[src/rtl/pc_pkg.sv]
// Next-PC operation codes shared by the Control Unit and the program counter.
package pc_pkg;

  localparam int OP_W = 3;

  typedef logic [OP_W-1:0] pc_op_t;

  localparam pc_op_t OP_NEXT   = 3'd0;
  localparam pc_op_t OP_JUMP   = 3'd1;
  localparam pc_op_t OP_BRANCH = 3'd2;
  localparam pc_op_t OP_CALL   = 3'd3;
  localparam pc_op_t OP_RET    = 3'd4;

endpackage

[src/rtl/ret_stack.sv]
// Return-address LIFO: DEPTH entries of DATA_W bits, push/pop ignored when full/empty.
module ret_stack #(
  parameter int DEPTH  = 4,
  parameter int DATA_W = 8
) (
  input  logic              clk,
  input  logic              reset,
  input  logic              push,
  input  logic              pop,
  input  logic [DATA_W-1:0] din,
  output logic [DATA_W-1:0] dout,
  output logic              full,
  output logic              empty
);

  localparam int SP_W  = $clog2(DEPTH + 1);
  localparam int IDX_W = (DEPTH > 1) ? $clog2(DEPTH) : 1;

  logic [SP_W-1:0]   sp;
  logic [DATA_W-1:0] mem [DEPTH];

  assign full  = (sp == SP_W'(DEPTH));
  assign empty = (sp == '0);

  always_ff @(posedge clk) begin
    if (!reset) begin
      sp <= '0;
    end else if (push && !full) begin
      sp <= sp + 1'b1;
    end else if (pop && !empty) begin
      sp <= sp - 1'b1;
    end
  end

  // Entries are not reset; sp alone defines which entries are valid.
  always_ff @(posedge clk) begin
    if (reset && push && !full) begin
      mem[IDX_W'(sp)] <= din;
    end
  end

  assign dout = empty ? '0 : mem[IDX_W'(sp - 1'b1)];

endmodule

[src/rtl/pc_stack.sv]
// Program counter with next/jump/branch/call/ret, stall input and sticky
// return-stack fault flags.
module pc_stack
  import pc_pkg::*;
#(
  parameter int                ADDR_W      = 8,
  parameter int                STACK_DEPTH = 4,
  parameter logic [ADDR_W-1:0] RESET_ADDR  = '0
) (
  input  logic              clk,
  input  logic              reset,
  input  logic              en,
  input  pc_op_t            op,
  input  logic [ADDR_W-1:0] new_addr,
  output logic [ADDR_W-1:0] addr,
  output logic              stack_full,
  output logic              stack_empty,
  output logic              overflow,
  output logic              underflow
);

  logic [ADDR_W-1:0] addr_inc;
  logic [ADDR_W-1:0] next_addr;
  logic [ADDR_W-1:0] ret_addr;
  logic              push;
  logic              pop;
  logic              set_ovf;
  logic              set_unf;

  assign addr_inc = addr + 1'b1;

  ret_stack #(
    .DEPTH  (STACK_DEPTH),
    .DATA_W (ADDR_W)
  ) u_ret_stack (
    .clk   (clk),
    .reset (reset),
    .push  (push),
    .pop   (pop),
    .din   (addr_inc),
    .dout  (ret_addr),
    .full  (stack_full),
    .empty (stack_empty)
  );

  always_comb begin
    next_addr = addr_inc;
    push      = 1'b0;
    pop       = 1'b0;
    set_ovf   = 1'b0;
    set_unf   = 1'b0;
    case (op)
      OP_JUMP:   next_addr = new_addr;
      // Offset has the PC's width, so plain modular add equals sign-extended add.
      OP_BRANCH: next_addr = addr + new_addr;
      OP_CALL: begin
        if (stack_full) begin
          set_ovf   = en;
          next_addr = addr;
        end else begin
          push      = en;
          next_addr = new_addr;
        end
      end
      OP_RET: begin
        if (stack_empty) begin
          set_unf = en;
        end else begin
          pop       = en;
          next_addr = ret_addr;
        end
      end
      default: next_addr = addr_inc;
    endcase
  end

  always_ff @(posedge clk) begin
    if (!reset) begin
      addr      <= RESET_ADDR;
      overflow  <= 1'b0;
      underflow <= 1'b0;
    end else if (en) begin
      addr      <= next_addr;
      overflow  <= overflow | set_ovf;
      underflow <= underflow | set_unf;
    end
  end

endmodule

[config.mk]
export PLATFORM = ihp-sg13g2
export DESIGN_NAME = pc_stack
export DESIGN_NICKNAME = d
export VERILOG_FILES = /design/src/rtl/pc_pkg.sv /design/src/rtl/ret_stack.sv /design/src/rtl/pc_stack.sv
export SDC_FILE = /design/constraint.sdc
export NUM_CORES = 1
export LEC_CHECK = 0
export ABC_CLOCK_PERIOD_IN_PS = 1740
export BUFFER_PORTS_ARGS = -buffer_cell sg13g2_buf_2
export CAP_MARGIN = 20
export CORE_MARGIN = 22
export CORE_UTILIZATION = 44
export CTS_BUF_LIST = sg13g2_buf_8
export CTS_CLUSTER_DIAMETER = 120
export CTS_CLUSTER_SIZE = 8
export DETAILED_ROUTE_END_ITERATION = 12
export SETUP_SLACK_MARGIN = 0.02
export SYNTH_ARGS = -nofsm -noshare
export SYNTH_HDL_FRONTEND = slang
export SYNTH_SLANG_ARGS = --single-unit
[constraint.sdc]
create_clock -name clk -period 1.74 [get_ports clk]
set_input_delay 0.087 -clock clk [delete_from_list [all_inputs] [get_ports clk]]
set_output_delay 0.087 -clock clk [all_outputs]
set_load 0.02 [all_outputs]
=== Word level (Yosys, flattened, before mapping) ===
Memories as Yosys holds them, arrays and structs flattened.
Index checks and enable logic that the tools add are counted.
W data, S select, Z words.

* Add/subtract/negate cells: 4
* Equal/unequal tests: 6
* Mux-type cells: 15
* Bitwise operators: 2
* Reductions and logical operators: 9

{| class="wikitable"
|+ Operators by type and width
! kind !! count
|-
| $pmux W8 S4 || 1
|-
| $mux W8 || 2
|-
| $mux W1 || 10
|-
| $add A8 B1 Y8 const B || 1
|-
| $add A8 B8 Y8 || 1
|-
| $eq A3 B2 Y1 const B || 2
|-
| $eq A3 B3 Y1 const B || 2
|-
| $mux W3 || 2
|-
| $logic_and A1 B1 Y1 || 4
|-
| $add A3 B1 Y3 const B || 1
|-
| $eq A3 B1 Y1 const B || 1
|-
| $logic_not A3 Y1 || 1
|-
| $sub A3 B1 Y3 const B || 1
|-
| $logic_not A1 Y1 || 2
|-
| $ne A2 B2 Y1 const B || 1
|-
| $or A1 B1 Y1 || 2
|-
| $reduce_and A2 Y1 || 1
|-
| $reduce_bool A2 Y1 || 1
|}

* Register bits after elaboration: 13
* RAM bits: 32
* Input bits: 14
* Output and inout bits: 12
* Logic and storage cells: 41
* Memories: 1

{| class="wikitable"
|+ Memories
! name !! words !! width !! rd ports !! clocked after memory_dff !! wr ports !! line !! text
|-
| u_ret_stack.mem || 4 || 8 || 1 || 0 || 1 || ret_stack.sv:20 || <nowiki>logic [DATA_W-1:0] mem [DEPTH];</nowiki>
|}

=== Depth between registers and ports, before layout ===
Gate-level depths: netlist of run 1.

* Word-level depth: 7
* Gate-level depth with buffers: 8

=== Hierarchy ===
From an unflattened synthesis of run 1, not the netlist that was laid out.

* Cell total of the unflattened synthesis: 293
* Area, all modules: 5031.1 sq um

{| class="wikitable"
|+ By module, submodules not included
! module !! instances !! cells an instance !! area each (sq um)
|-
| ret_stack || 1 || 136 || 3031.8
|-
| pc_stack || 1 || 157 || 1999.3
|}

=== Worst setup path after synthesis of run 1 ===
Ideal clock, no wire load.

* Kind: register to register
* Start point: register addr[0]
* End point: register addr[7]
* Arrival: 1.157 ns
* Required time: 1.613 ns
* Slack: 0.456 ns
* Cell stages (with the launch flop): 8
* Buffers on the path: 1
* Clock period less this slack: 1.284 ns
* Path through: dfrbpq_1 -> buf_8 -> nand4_1 -> nor3_2 -> nand2_1 -> xnor2_1 -> a221oi_1 -> a21oi_1

* Cells in the longest elaborated chain, start to end: 3
* Elaborated cells between the ends (all ways): 4
* Classes of those cells: add/sub (2); mux (2)

{| class="wikitable"
|+ Ends and longest elaborated chain
! item !! line !! text
|-
| start, declared || pc_stack.sv:15 || <nowiki>output logic [ADDR_W-1:0] addr,</nowiki>
|-
| start signal, assigned || pc_stack.sv:83 || <nowiki>addr <= next_addr;</nowiki>
|-
| $add A8 B1 Y8 || pc_stack.sv:30 || <nowiki>assign addr_inc = addr + 1'b1;</nowiki>
|-
| $mux W8 || pc_stack.sv:66 || <nowiki>if (stack_empty) begin</nowiki>
|-
| $pmux W8 S4 (*) || pc_stack.sv:52 || <nowiki>case (op)</nowiki>
|}

Every way passes the cells marked *; elsewhere a longest branch is shown, timed or not.
A chain may end at the register's enable or synchronous reset.

=== Worst setup path in the final report of run 1 ===
* Start point: register u_ret_stack.sp[0]
* End point: register addr[6]

* Cells in the longest elaborated chain, start to end: 4
* Elaborated cells between the ends (all ways): 8
* Classes of those cells: add/sub (1); eq/ne (2); mux (2); reduce/logical (2); memory (1)

{| class="wikitable"
|+ Ends and longest elaborated chain
! item !! line !! text
|-
| start, declared || ret_stack.sv:19 || <nowiki>logic [SP_W-1:0] sp;</nowiki>
|-
| start signal, assigned || ret_stack.sv:29 || <nowiki>sp <= sp + 1'b1;</nowiki>
|-
| start signal, assigned || ret_stack.sv:31 || <nowiki>sp <= sp - 1'b1;</nowiki>
|-
| $sub A3 B1 Y3 || n/a ||
|-
| $mem_v2 Z4 W8 || n/a ||
|-
| $mux W8 || pc_stack.sv:66 ||
|-
| $pmux W8 S4 || pc_stack.sv:52 ||
|}

Parallel ways exist; a longest one is shown, timed or not.

==> results of run 1 <==
==> layer usage <==
metal	up-vias	GRT usage, %
Metal5	-	0
Metal4	0	0.275
Metal3	89	9.72
Metal2	1163	15.7
Metal1	1307	-
==> placed cells by master (no fill, tap or decap), types with 13 or more instances in the layout <==
cell type | Yosys | routed
inv_1 | 14 | 17
a21oi_1 | 35 | 35
buf_1 | 3 | 22
buf_2 | 6 | 25
mux2_1 | 13 | 13
dfrbpq_1 | 45 | 45
nor2_1 | 41 | 41
o21ai_1 | 20 | 20
nand2_1 | 18 | 18
tiehi | 1 | 45
==> worst reg2reg max path, delay by kind of cell, from the launching register on <==
family / cells / stage delay, ns
AO/OA/AOI/OAI: 1 / 0.12
buffers and inverters: 1 / 0.11
flip-flops: 1 / 0.30
AND/OR/NAND/NOR: 5 / 0.85
==> logic make-up (layout without fill, tap and decap cells) <==
| group | count (synthesis) | count (layout) |
|---|---|---|
| AND/OR/NAND/NOR | 130 | 130 |
| multiplexers | 21 | 21 |
| flip-flops | 45 | 45 |
| XOR/XNOR | 15 | 15 |
| buffers and inverters | 29 | 73 |
| other | 1 | 45 |
| AO/OA/AOI/OAI | 76 | 76 |
==> power by group <==
group,total (mW),internal (mW),switching [mW]
registers,1.59,1.54,0.0466
logic,0.317,0.132,0.185
clock network,0.656,0.385,0.270
total,2.56,2.06,0.502
==> path summary, 6_finish.rpt <==
| path | start | end | slack (ns) | cells past startpoint |
|---|---|---|---|---|
| max | u_ret_stack.sp[0]$_SDFFE_PN0P_ | addr[6]$_SDFFE_PN0P_ | 0.24 | 7 |
| min | reset | addr[7]$_SDFFE_PN0P_ | 0.16 | 3 |
| max reg2reg | u_ret_stack.sp[0]$_SDFFE_PN0P_ | addr[6]$_SDFFE_PN0P_ | 0.24 | 7 |
| min reg2reg | underflow$_SDFFE_PN0P_ | underflow$_SDFFE_PN0P_ | 0.29 | 2 |
==> registers in the layout, indices dropped and copies added (netlist names) <==
| signal | cells |
|---|---|
| addr | 8 |
| overflow | 1 |
| u_ret_stack.mem | 32 |
| u_ret_stack.sp | 3 |
| underflow | 1 |
==> layout make-up <==
| class | instances | area (µm²) | share of cell area (%) |
|---|---|---|---|
| inverters | 14 | 76.2 | 1.29 |
| flip-flops and latches | 45 | 2200 | 37.2 |
| clock inverters | 3 | 16.3 | 0.276 |
| multi-input cells | 242 | 2700 | 45.6 |
| tie cells | 45 | 327 | 5.51 |
| clock buffers | 9 | 212 | 3.58 |
| repair buffers | 47 | 386 | 6.52 |
==> results.py, run 1 <==
metrics = {
    "global_routing": {
        "grt_max_degree": 9,
        "grt_pass1_vias": 2499,
        "antenna_found_initial": 0,
        "gr-total-overflow": 0,
        "grt_pass1_wl_um": 16300,
        "grt_util_all_layers_pct": 6.23,
    },
    "synthesis": {
        "synthMuxAreaShare_pct": 10.4,
        "synthXorXnorAreaFrac_pct": 4.20,
        "synth_comb_area_leader": "simple AND/OR/NAND/NOR gates",
        "synth-seq-area-share_pct": 42.5,
        "ys_seq_elements": 45,
        "synth_simple_gate_area_share_pct": 22.5,
        "mappedNetlistArea_um2": 5190,
        "syn_area_per_cell_um2": 16.4,
        "synthTopCellsByCount": "45 x dfrbpq_1, 41 x nor2_1, 35 x a21oi_1, 20 x o21ai_1, 18 x nand2_1",
        "yosys.cell_count.top_type": "dfrbpq_1",
        "synth.area.top_cells": "dfrbpq_1 42%, a21oi_1 6.1%, mux4_1 5.9%",
        "synth_compound_area_share_pct": 15.0,
        "synth_flop_cell": "dfrbpq_1",
        "synth.distinct_cells": 35,
        "synth_top_area_cell": "dfrbpq_1",
        "netlist.area_leader.share_pct": 42.5,
        "yosys_warnings": 1,
        "syn-instance-count": 317,
    },
    "sta": {
        "finalClockSkew_ns": 0.00432,
        "fanout_violations": 0,
        "final-setup-viol-count": 0,
        "setup_slack_ns": 0.244,
        "fmax_mhz": 668,
        "rsz0062_at_grt": "no",
        "timing.slew.headroom_pct": 84.6,
        "timing.hold.ws_ns": 0.164,
        "fin_crit_sh_pct": 86.0,
        "worst_pin_slew_ns": 0.386,
        "setup_tns_ns": 0,
        "drv_slew": 0,
        "final-hold-violation-count": 0,
        "min_period_ns": 1.50,
    },
    "drt": {
        "first_iter_violations": 186,
        "wl_per_cell_um": 25.9,
        "metal3_length_um": 4590,
        "drtPass1Iterations": 4,
        "drt-metal2-wl_um": 5300,
        "routed_wl_um": 10500,
        "top_layer": "Metal4",
        "drc": 0,
        "via_per_inst": 6.32,
        "wl_metal4_um": 613,
        "via_count": 2559,
        "ant_nets": 0,
    },
    "placed_design": {
        "dpl.cell_count": 393,
        "io_buffers": 25,
        "gp_congestion": 0.515,
        "place_area_um2": 5700,
        "hpwlAfterDp_um": 8200,
        "dp_slack_ns": 0.259,
    },
    "clocking": {
        "cts_buffer_depth": 2,
        "root_buffer": "buf_8",
        "cts_tree": "built",
        "holdBufCountCts": 0,
        "clock-sinks": 45,
        "post_cts_resized": 0,
        "cts_max_level": 3,
        "cts_setup_buffers": 0,
        "clkTransAtPathRegs_ns": 0.03,
        "clk_latency_ns": 0.17,
        "cts_buffers": 9,
    },
    "setup_path": {
        "worstPathRequired_ns": 1.79,
        "cp_top_family": "simple AND/OR/NAND/NOR gates",
        "startpoint_type": "flop",
        "cp_max_fo": 8,
        "crit_buf_inv": 1,
        "end_kind": "flop",
        "worst_path_max_delay_cell": "nor3_1",
        "slowest_delay_ns": 0.34,
        "path_cells": "or3_1 -> inv_1 -> nor3_1 -> nor2_1 -> nand2b_1 -> a21o_1 -> nand3_1",
        "cp.arrival_ns": 1.55,
        "critical_path_class": "flop to flop",
    },
    "floorplan": {
        "die_w_um": 153,
        "initial_core_util_pct": 45.2,
        "taps": 0,
        "fp-row-count": 28,
        "dieArea_um2": 23300,
        "die_y_um": 153,
        "core_um2": 11500,
        "ios": 26,
    },
    "layout": {
        "fillers": 675,
        "fin_util_pct": 51.6,
        "num-nets-final": 418,
        "drive_above_1_share_pct": 10.1,
        "area_growth_pct": 14.2,
        "final_cell_count_no_fill": 405,
        "fin_area_um2": 5920,
        "n_antenna_cell": 0,
    },
    "job": {
        "maxCapViolations": 0,
    },
    "outcome": {
        "status": "finished, final reports clean",
    },
    "power_and_ir_drop": {
        "power_density_nw_per_um2": 433,
        "p_leak_nw": 369,
        "peakVddDrop_mv": 3.98,
        "total_power_mw": 2.56,
    },
    "worst_hold_path": {
        "min_path_type": "input pin to flop",
    },
}
Note: power is estimated with default switching activity, not from simulation.
==> run 2, diff against run 1 <==
Settings changed: REMOVE_ABC_BUFFERS set to 1.
==> results.py, run 2 (synthesis gave the netlist of run 1 again) <==
metrics = {
    "setup_path": {
        "worstSetupEndpoint": "addr[7]$_SDFFE_PN0P_",
        "crit_buf_inv": 0,
        "path_cells": "nand4_1 -> nor3_2 -> nand2_1 -> xnor2_1 -> a221oi_1 -> a21oi_1",
        "r2r_start": "addr[3]$_SDFFE_PN0P_",
        "slowest_delay_ns": 0.31,
        "r2r_cells": 6,
        "rrSetupSlack_ns": 0.22,
        "cp.depth": 6,
        "cp_max_fo": 8,
        "worstPathRequired_ns": 1.79,
        "critical_path_class": "flop to flop",
        "startpoint_type": "flop",
        "end_kind": "flop",
        "cp.arrival_ns": 1.57,
        "startpoint": "addr[3]$_SDFFE_PN0P_",
        "cp_top_family": "simple AND/OR/NAND/NOR gates",
        "timing.rr.end": "addr[7]$_SDFFE_PN0P_",
        "worst_path_max_delay_cell": "nand4_1",
    },
    "clocking": {
        "clock-sinks": 45,
        "root_buffer": "buf_8",
        "holdBufCountCts": 0,
        "cts_buffer_depth": 2,
        "cts_max_level": 3,
        "clk_latency_ns": 0.18,
        "cts_buffers": 9,
        "post_cts_resized": 0,
        "cts_tree": "built",
        "clkTransAtPathRegs_ns": 0.03,
        "cts_setup_buffers": 0,
    },
    "floorplan": {
        "ios": 26,
        "fp-row-count": 28,
        "initial_core_util_pct": 45.2,
        "taps": 0,
        "dieArea_um2": 23300,
        "core_um2": 11500,
        "die_y_um": 153,
        "die_w_um": 153,
    },
    "layout": {
        "fin_util_pct": 51.6,
        "n_antenna_cell": 0,
        "largest_reg_flops": 32,
        "top_register": "u_ret_stack.mem",
        "area_growth_pct": 14.2,
        "layout_common_cells": "45 x dfrbpq_1, 45 x tiehi, 41 x nor2_1",
        "fillers": 666,
        "drive_above_1_share_pct": 10.4,
        "num-nets-final": 418,
        "reg_top3": "u_ret_stack.mem: 32 flops, addr: 8 flops, u_ret_stack.sp: 3 flops",
    },
    "job": {
        "maxCapViolations": 0,
    },
    "outcome": {
        "status": "finished, final reports clean",
    },
    "placed_design": {
        "gp_congestion": 0.497,
        "io_buffers": 25,
        "hpwlAfterDp_um": 8160,
    },
    "drt": {
        "drtPass1Iterations": 4,
        "via_count": 2544,
        "metal3_length_um": 4580,
        "wl_metal4_um": 512,
        "first_iter_violations": 151,
        "wl_per_cell_um": 25.5,
        "drc": 0,
        "via_per_inst": 6.28,
        "drt-metal2-wl_um": 5250,
        "ant_nets": 0,
        "routed_wl_um": 10300,
    },
    "worst_hold_path": {
        "min_path_type": "input pin to flop",
    },
    "sta": {
        "rsz0062_at_grt": "no",
        "finalClockSkew_ns": 0.00411,
        "min_period_ns": 1.52,
        "fin_crit_sh_pct": 87.3,
        "fmax_mhz": 658,
        "fanout_violations": 0,
        "final-hold-violation-count": 0,
        "final-setup-viol-count": 0,
        "drv_slew": 0,
        "worst_pin_slew_ns": 0.377,
        "timing.hold.ws_ns": 0.166,
        "timing.slew.headroom_pct": 85.0,
        "setup_tns_ns": 0,
    },
    "power_and_ir_drop": {
        "p_leak_nw": 371,
        "total_power_mw": 2.56,
        "power_density_nw_per_um2": 432,
        "peakVddDrop_mv": 3.54,
    },
    "global_routing": {
        "grt_pass1_vias": 2554,
        "grt_util_all_layers_pct": 6.25,
        "antenna_found_initial": 0,
        "gr-total-overflow": 0,
        "grt_pass1_wl_um": 16500,
        "grt_max_degree": 9,
    },
}
## run 2: per-layer routing
metal | global-route usage (%) | vias to the layer above | part of all wire (%)
Metal5 | 0 | - | 0
Metal4 | 0.0196 | 0 | 5.0
Metal3 | 9.74 | 61 | 44
Metal2 | 16.0 | 1171 | 51
Metal1 | - | 1312 | -
## run 2: final cells by class
class | instances | area (µm²) | area share (%)
Sequential cell | 45 | 2200 | 37.2
Tie cell | 45 | 327 | 5.51
Clock inverter | 3 | 16.3 | 0.276
Multi-Input combinational cell | 242 | 2700 | 45.6
Inverter | 14 | 76.2 | 1.29
Timing Repair Buffer | 47 | 388 | 6.55
Clock buffer | 9 | 212 | 3.58
## run 2: worst min-delay path: stages
cell,delay (ns)
buf_2,0.12
o21ai_1,0.06
a21oi_1,0.03
## run 2: power breakdown
group          internal [mW]  switching, mW
logic                  0.131          0.179
clock network          0.385          0.274
registers               1.54         0.0484
total                   2.06          0.501
## run 2: through the flow
stage               setup WS [ns]  instance area (µm²)  instances
floorplan                   0.338                 5310        346
global route               0.0674                 5930        405
global placement            0.243                 5700        393
CTS                         0.224                 5930        405
detailed placement          0.237                 5700        393
finish                      0.221                 5930        405
## run 2: how the worst min path moves through the flow
| stage | start | to | slack, ns | depth (start not counted) |
|---|---|---|---|---|
| 2_1_floorplan | reset | u_ret_stack.sp[2]$_SDFFE_PN0P_ | 0.17 | 2 |
| 3_3_place_gp | underflow$_SDFFE_PN0P_ | underflow$_SDFFE_PN0P_ | 0.28 | 2 |
| 3_5_place_dp | underflow$_SDFFE_PN0P_ | underflow$_SDFFE_PN0P_ | 0.28 | 2 |
| 4_1_cts | reset | addr[3]$_SDFFE_PN0P_ | 0.16 | 3 |
| 5_1_grt | reset | addr[7]$_SDFFE_PN0P_ | 0.17 | 3 |
| 6_report | reset | addr[3]$_SDFFE_PN0P_ | 0.17 | 3 |
==> run 3, diff against run 2 <==
Settings changed: CTS_BUF_LIST sg13g2_buf_8 to sg13g2_buf_16.
==> results.py, run 3 (synthesis gave the netlist of run 1 again) <==
metrics = {
    "sta": {
        "final-setup-viol-count": 0,
        "final-hold-violation-count": 0,
        "setup_tns_ns": 0,
        "finalClockSkew_ns": 0.00196,
        "drv_slew": 0,
        "timing.slew.headroom_pct": 84.5,
        "min_period_ns": 1.52,
        "worst_pin_slew_ns": 0.390,
        "fmax_mhz": 657,
        "fin_crit_sh_pct": 87.5,
        "rsz0062_at_grt": "no",
        "fanout_violations": 0,
    },
    "global_routing": {
        "grt_pass1_wl_um": 16600,
        "grt_pass1_vias": 2580,
        "antenna_found_initial": 0,
        "grt_max_degree": 9,
        "gr-total-overflow": 0,
        "grt_util_all_layers_pct": 6.22,
    },
    "setup_path": {
        "startpoint": "addr[3]$_SDFFE_PN0P_",
        "cp_top_family": "XOR/XNOR gates",
        "timing.rr.end": "addr[4]$_SDFFE_PN0P_",
        "r2r_start": "addr[3]$_SDFFE_PN0P_",
        "worstPathRequired_ns": 1.76,
        "r2r_cells": 5,
        "path_cells": "nand4_1 -> xnor2_1 -> a21oi_1 -> a221oi_1 -> a221oi_1",
        "crit_top_cell": "a221oi_1",
        "slowest_delay_ns": 0.41,
        "cp_max_fo": 8,
        "end_kind": "flop",
        "critical_path_class": "flop to flop",
        "rrSetupSlack_ns": 0.22,
        "startpoint_type": "flop",
        "crit_buf_inv": 0,
        "cp.arrival_ns": 1.55,
        "worst_path_max_delay_cell": "xnor2_1",
    },
    "layout": {
        "layout_common_cells": "45 x dfrbpq_1, 45 x tiehi, 41 x nor2_1",
        "n_antenna_cell": 0,
        "fin_util_pct": 53.3,
        "fin_area_um2": 6120,
        "drive_above_1_share_pct": 10.4,
        "top_register": "u_ret_stack.mem",
        "num-nets-final": 418,
        "reg_top3": "u_ret_stack.mem: 32 flops, addr: 8 flops, u_ret_stack.sp: 3 flops",
        "largest_reg_flops": 32,
        "area_growth_pct": 18.0,
    },
    "placed_design": {
        "gp_congestion": 0.497,
        "hpwlAfterDp_um": 8160,
        "io_buffers": 25,
        "place_area_um2": 5700,
    },
    "floorplan": {
        "core_um2": 11500,
        "die_w_um": 153,
        "taps": 0,
        "die_y_um": 153,
        "dieArea_um2": 23300,
        "initial_core_util_pct": 45.2,
        "fp-row-count": 28,
        "ios": 26,
    },
    "power_and_ir_drop": {
        "clockPowerShare_pct": 36.2,
        "peakVddDrop_mv": 6.69,
        "total_power_mw": 2.99,
        "pwr-share-comb_pct": 10.4,
        "power_switching_share_pct": 18.5,
        "switchingPower_mw": 0.554,
        "seq_power_share_pct": 53.4,
        "internal_power_mw": 2.43,
        "power_density_nw_per_um2": 488,
        "p_leak_nw": 366,
    },
    "drt": {
        "routed_wl_um": 10400,
        "wl_per_cell_um": 25.7,
        "via_per_inst": 6.27,
        "drtPass1Iterations": 4,
        "drc": 0,
        "ant_nets": 0,
        "via_count": 2539,
        "first_iter_violations": 167,
    },
    "clocking": {
        "cts_tree": "built",
        "cts_setup_buffers": 0,
        "clk_latency_ns": 0.16,
        "cts_buffer_depth": 2,
        "cts_max_level": 3,
        "post_cts_resized": 0,
        "clkTransAtPathRegs_ns": 0.02,
        "clock-sinks": 45,
        "root_buffer": "buf_16",
        "holdBufCountCts": 0,
        "cts_buffers": 9,
    },
    "worst_hold_path": {
        "hold_path_depth": 3,
        "hold_end": "addr[3]$_SDFFE_PN0P_",
        "worstHoldStart": "reset",
        "min_path_type": "input pin to flop",
    },
    "outcome": {
        "status": "finished, final reports clean",
    },
    "job": {
        "maxCapViolations": 0,
    },
}
[run 3: area by class of cell]
class                   count  area, µm²
fillers                   645       5360
tie cells                  45        327
inverters                  14       76.2
flip-flops and latches     45       2200
clock inverters             3       16.3
repair buffers             47        388
multi-input cells         242       2700
clock buffers               9        408
[run 3: power by group through the flow]
stage | logic [mW] | clock network, mW | registers (mW)
after floorplan | 0.194 | 0 | 1.61
after global placement | 0.306 | 0 | 1.60
after detailed placement | 0.309 | 0 | 1.61
after CTS | 0.312 | 1.10 | 1.60
after global routing | 0.347 | 1.13 | 1.60
final | 0.311 | 1.08 | 1.59
[run 3: how the worst max path moves through the flow]
stage	to	depth (start not counted)
2_1_floorplan	addr[2]$_SDFFE_PN0P_	6
3_3_place_gp	addr[4]$_SDFFE_PN0P_	5
3_5_place_dp	addr[4]$_SDFFE_PN0P_	5
4_1_cts	addr[4]$_SDFFE_PN0P_	5
5_1_grt	addr[4]$_SDFFE_PN0P_	5
6_report	addr[4]$_SDFFE_PN0P_	5
[run 3: metal layers]
metal / wire length [µm] / part of all wire, % / global-route usage, %
Metal5: 0 / 0 / 0
Metal4: 501 / 4.8 / 0.216
Metal3: 4540 / 44 / 9.38
Metal2: 5370 / 52 / 16.1
[run 3: through the flow]
stage | hold WS [ns] | worst slack [ns] | cells
finish | 0.179 | 0.218 | 405
global placement | 0.278 | 0.243 | 393
detailed placement | 0.278 | 0.237 | 393
floorplan | 0.173 | 0.338 | 346
CTS | 0.171 | 0.221 | 405
global route | 0.190 | 0.0673 | 405
[run 3: worst min-delay path: stages]
cell and delay (ns):
buf_2 0.12, o21ai_1 0.06, a21oi_1 0.03
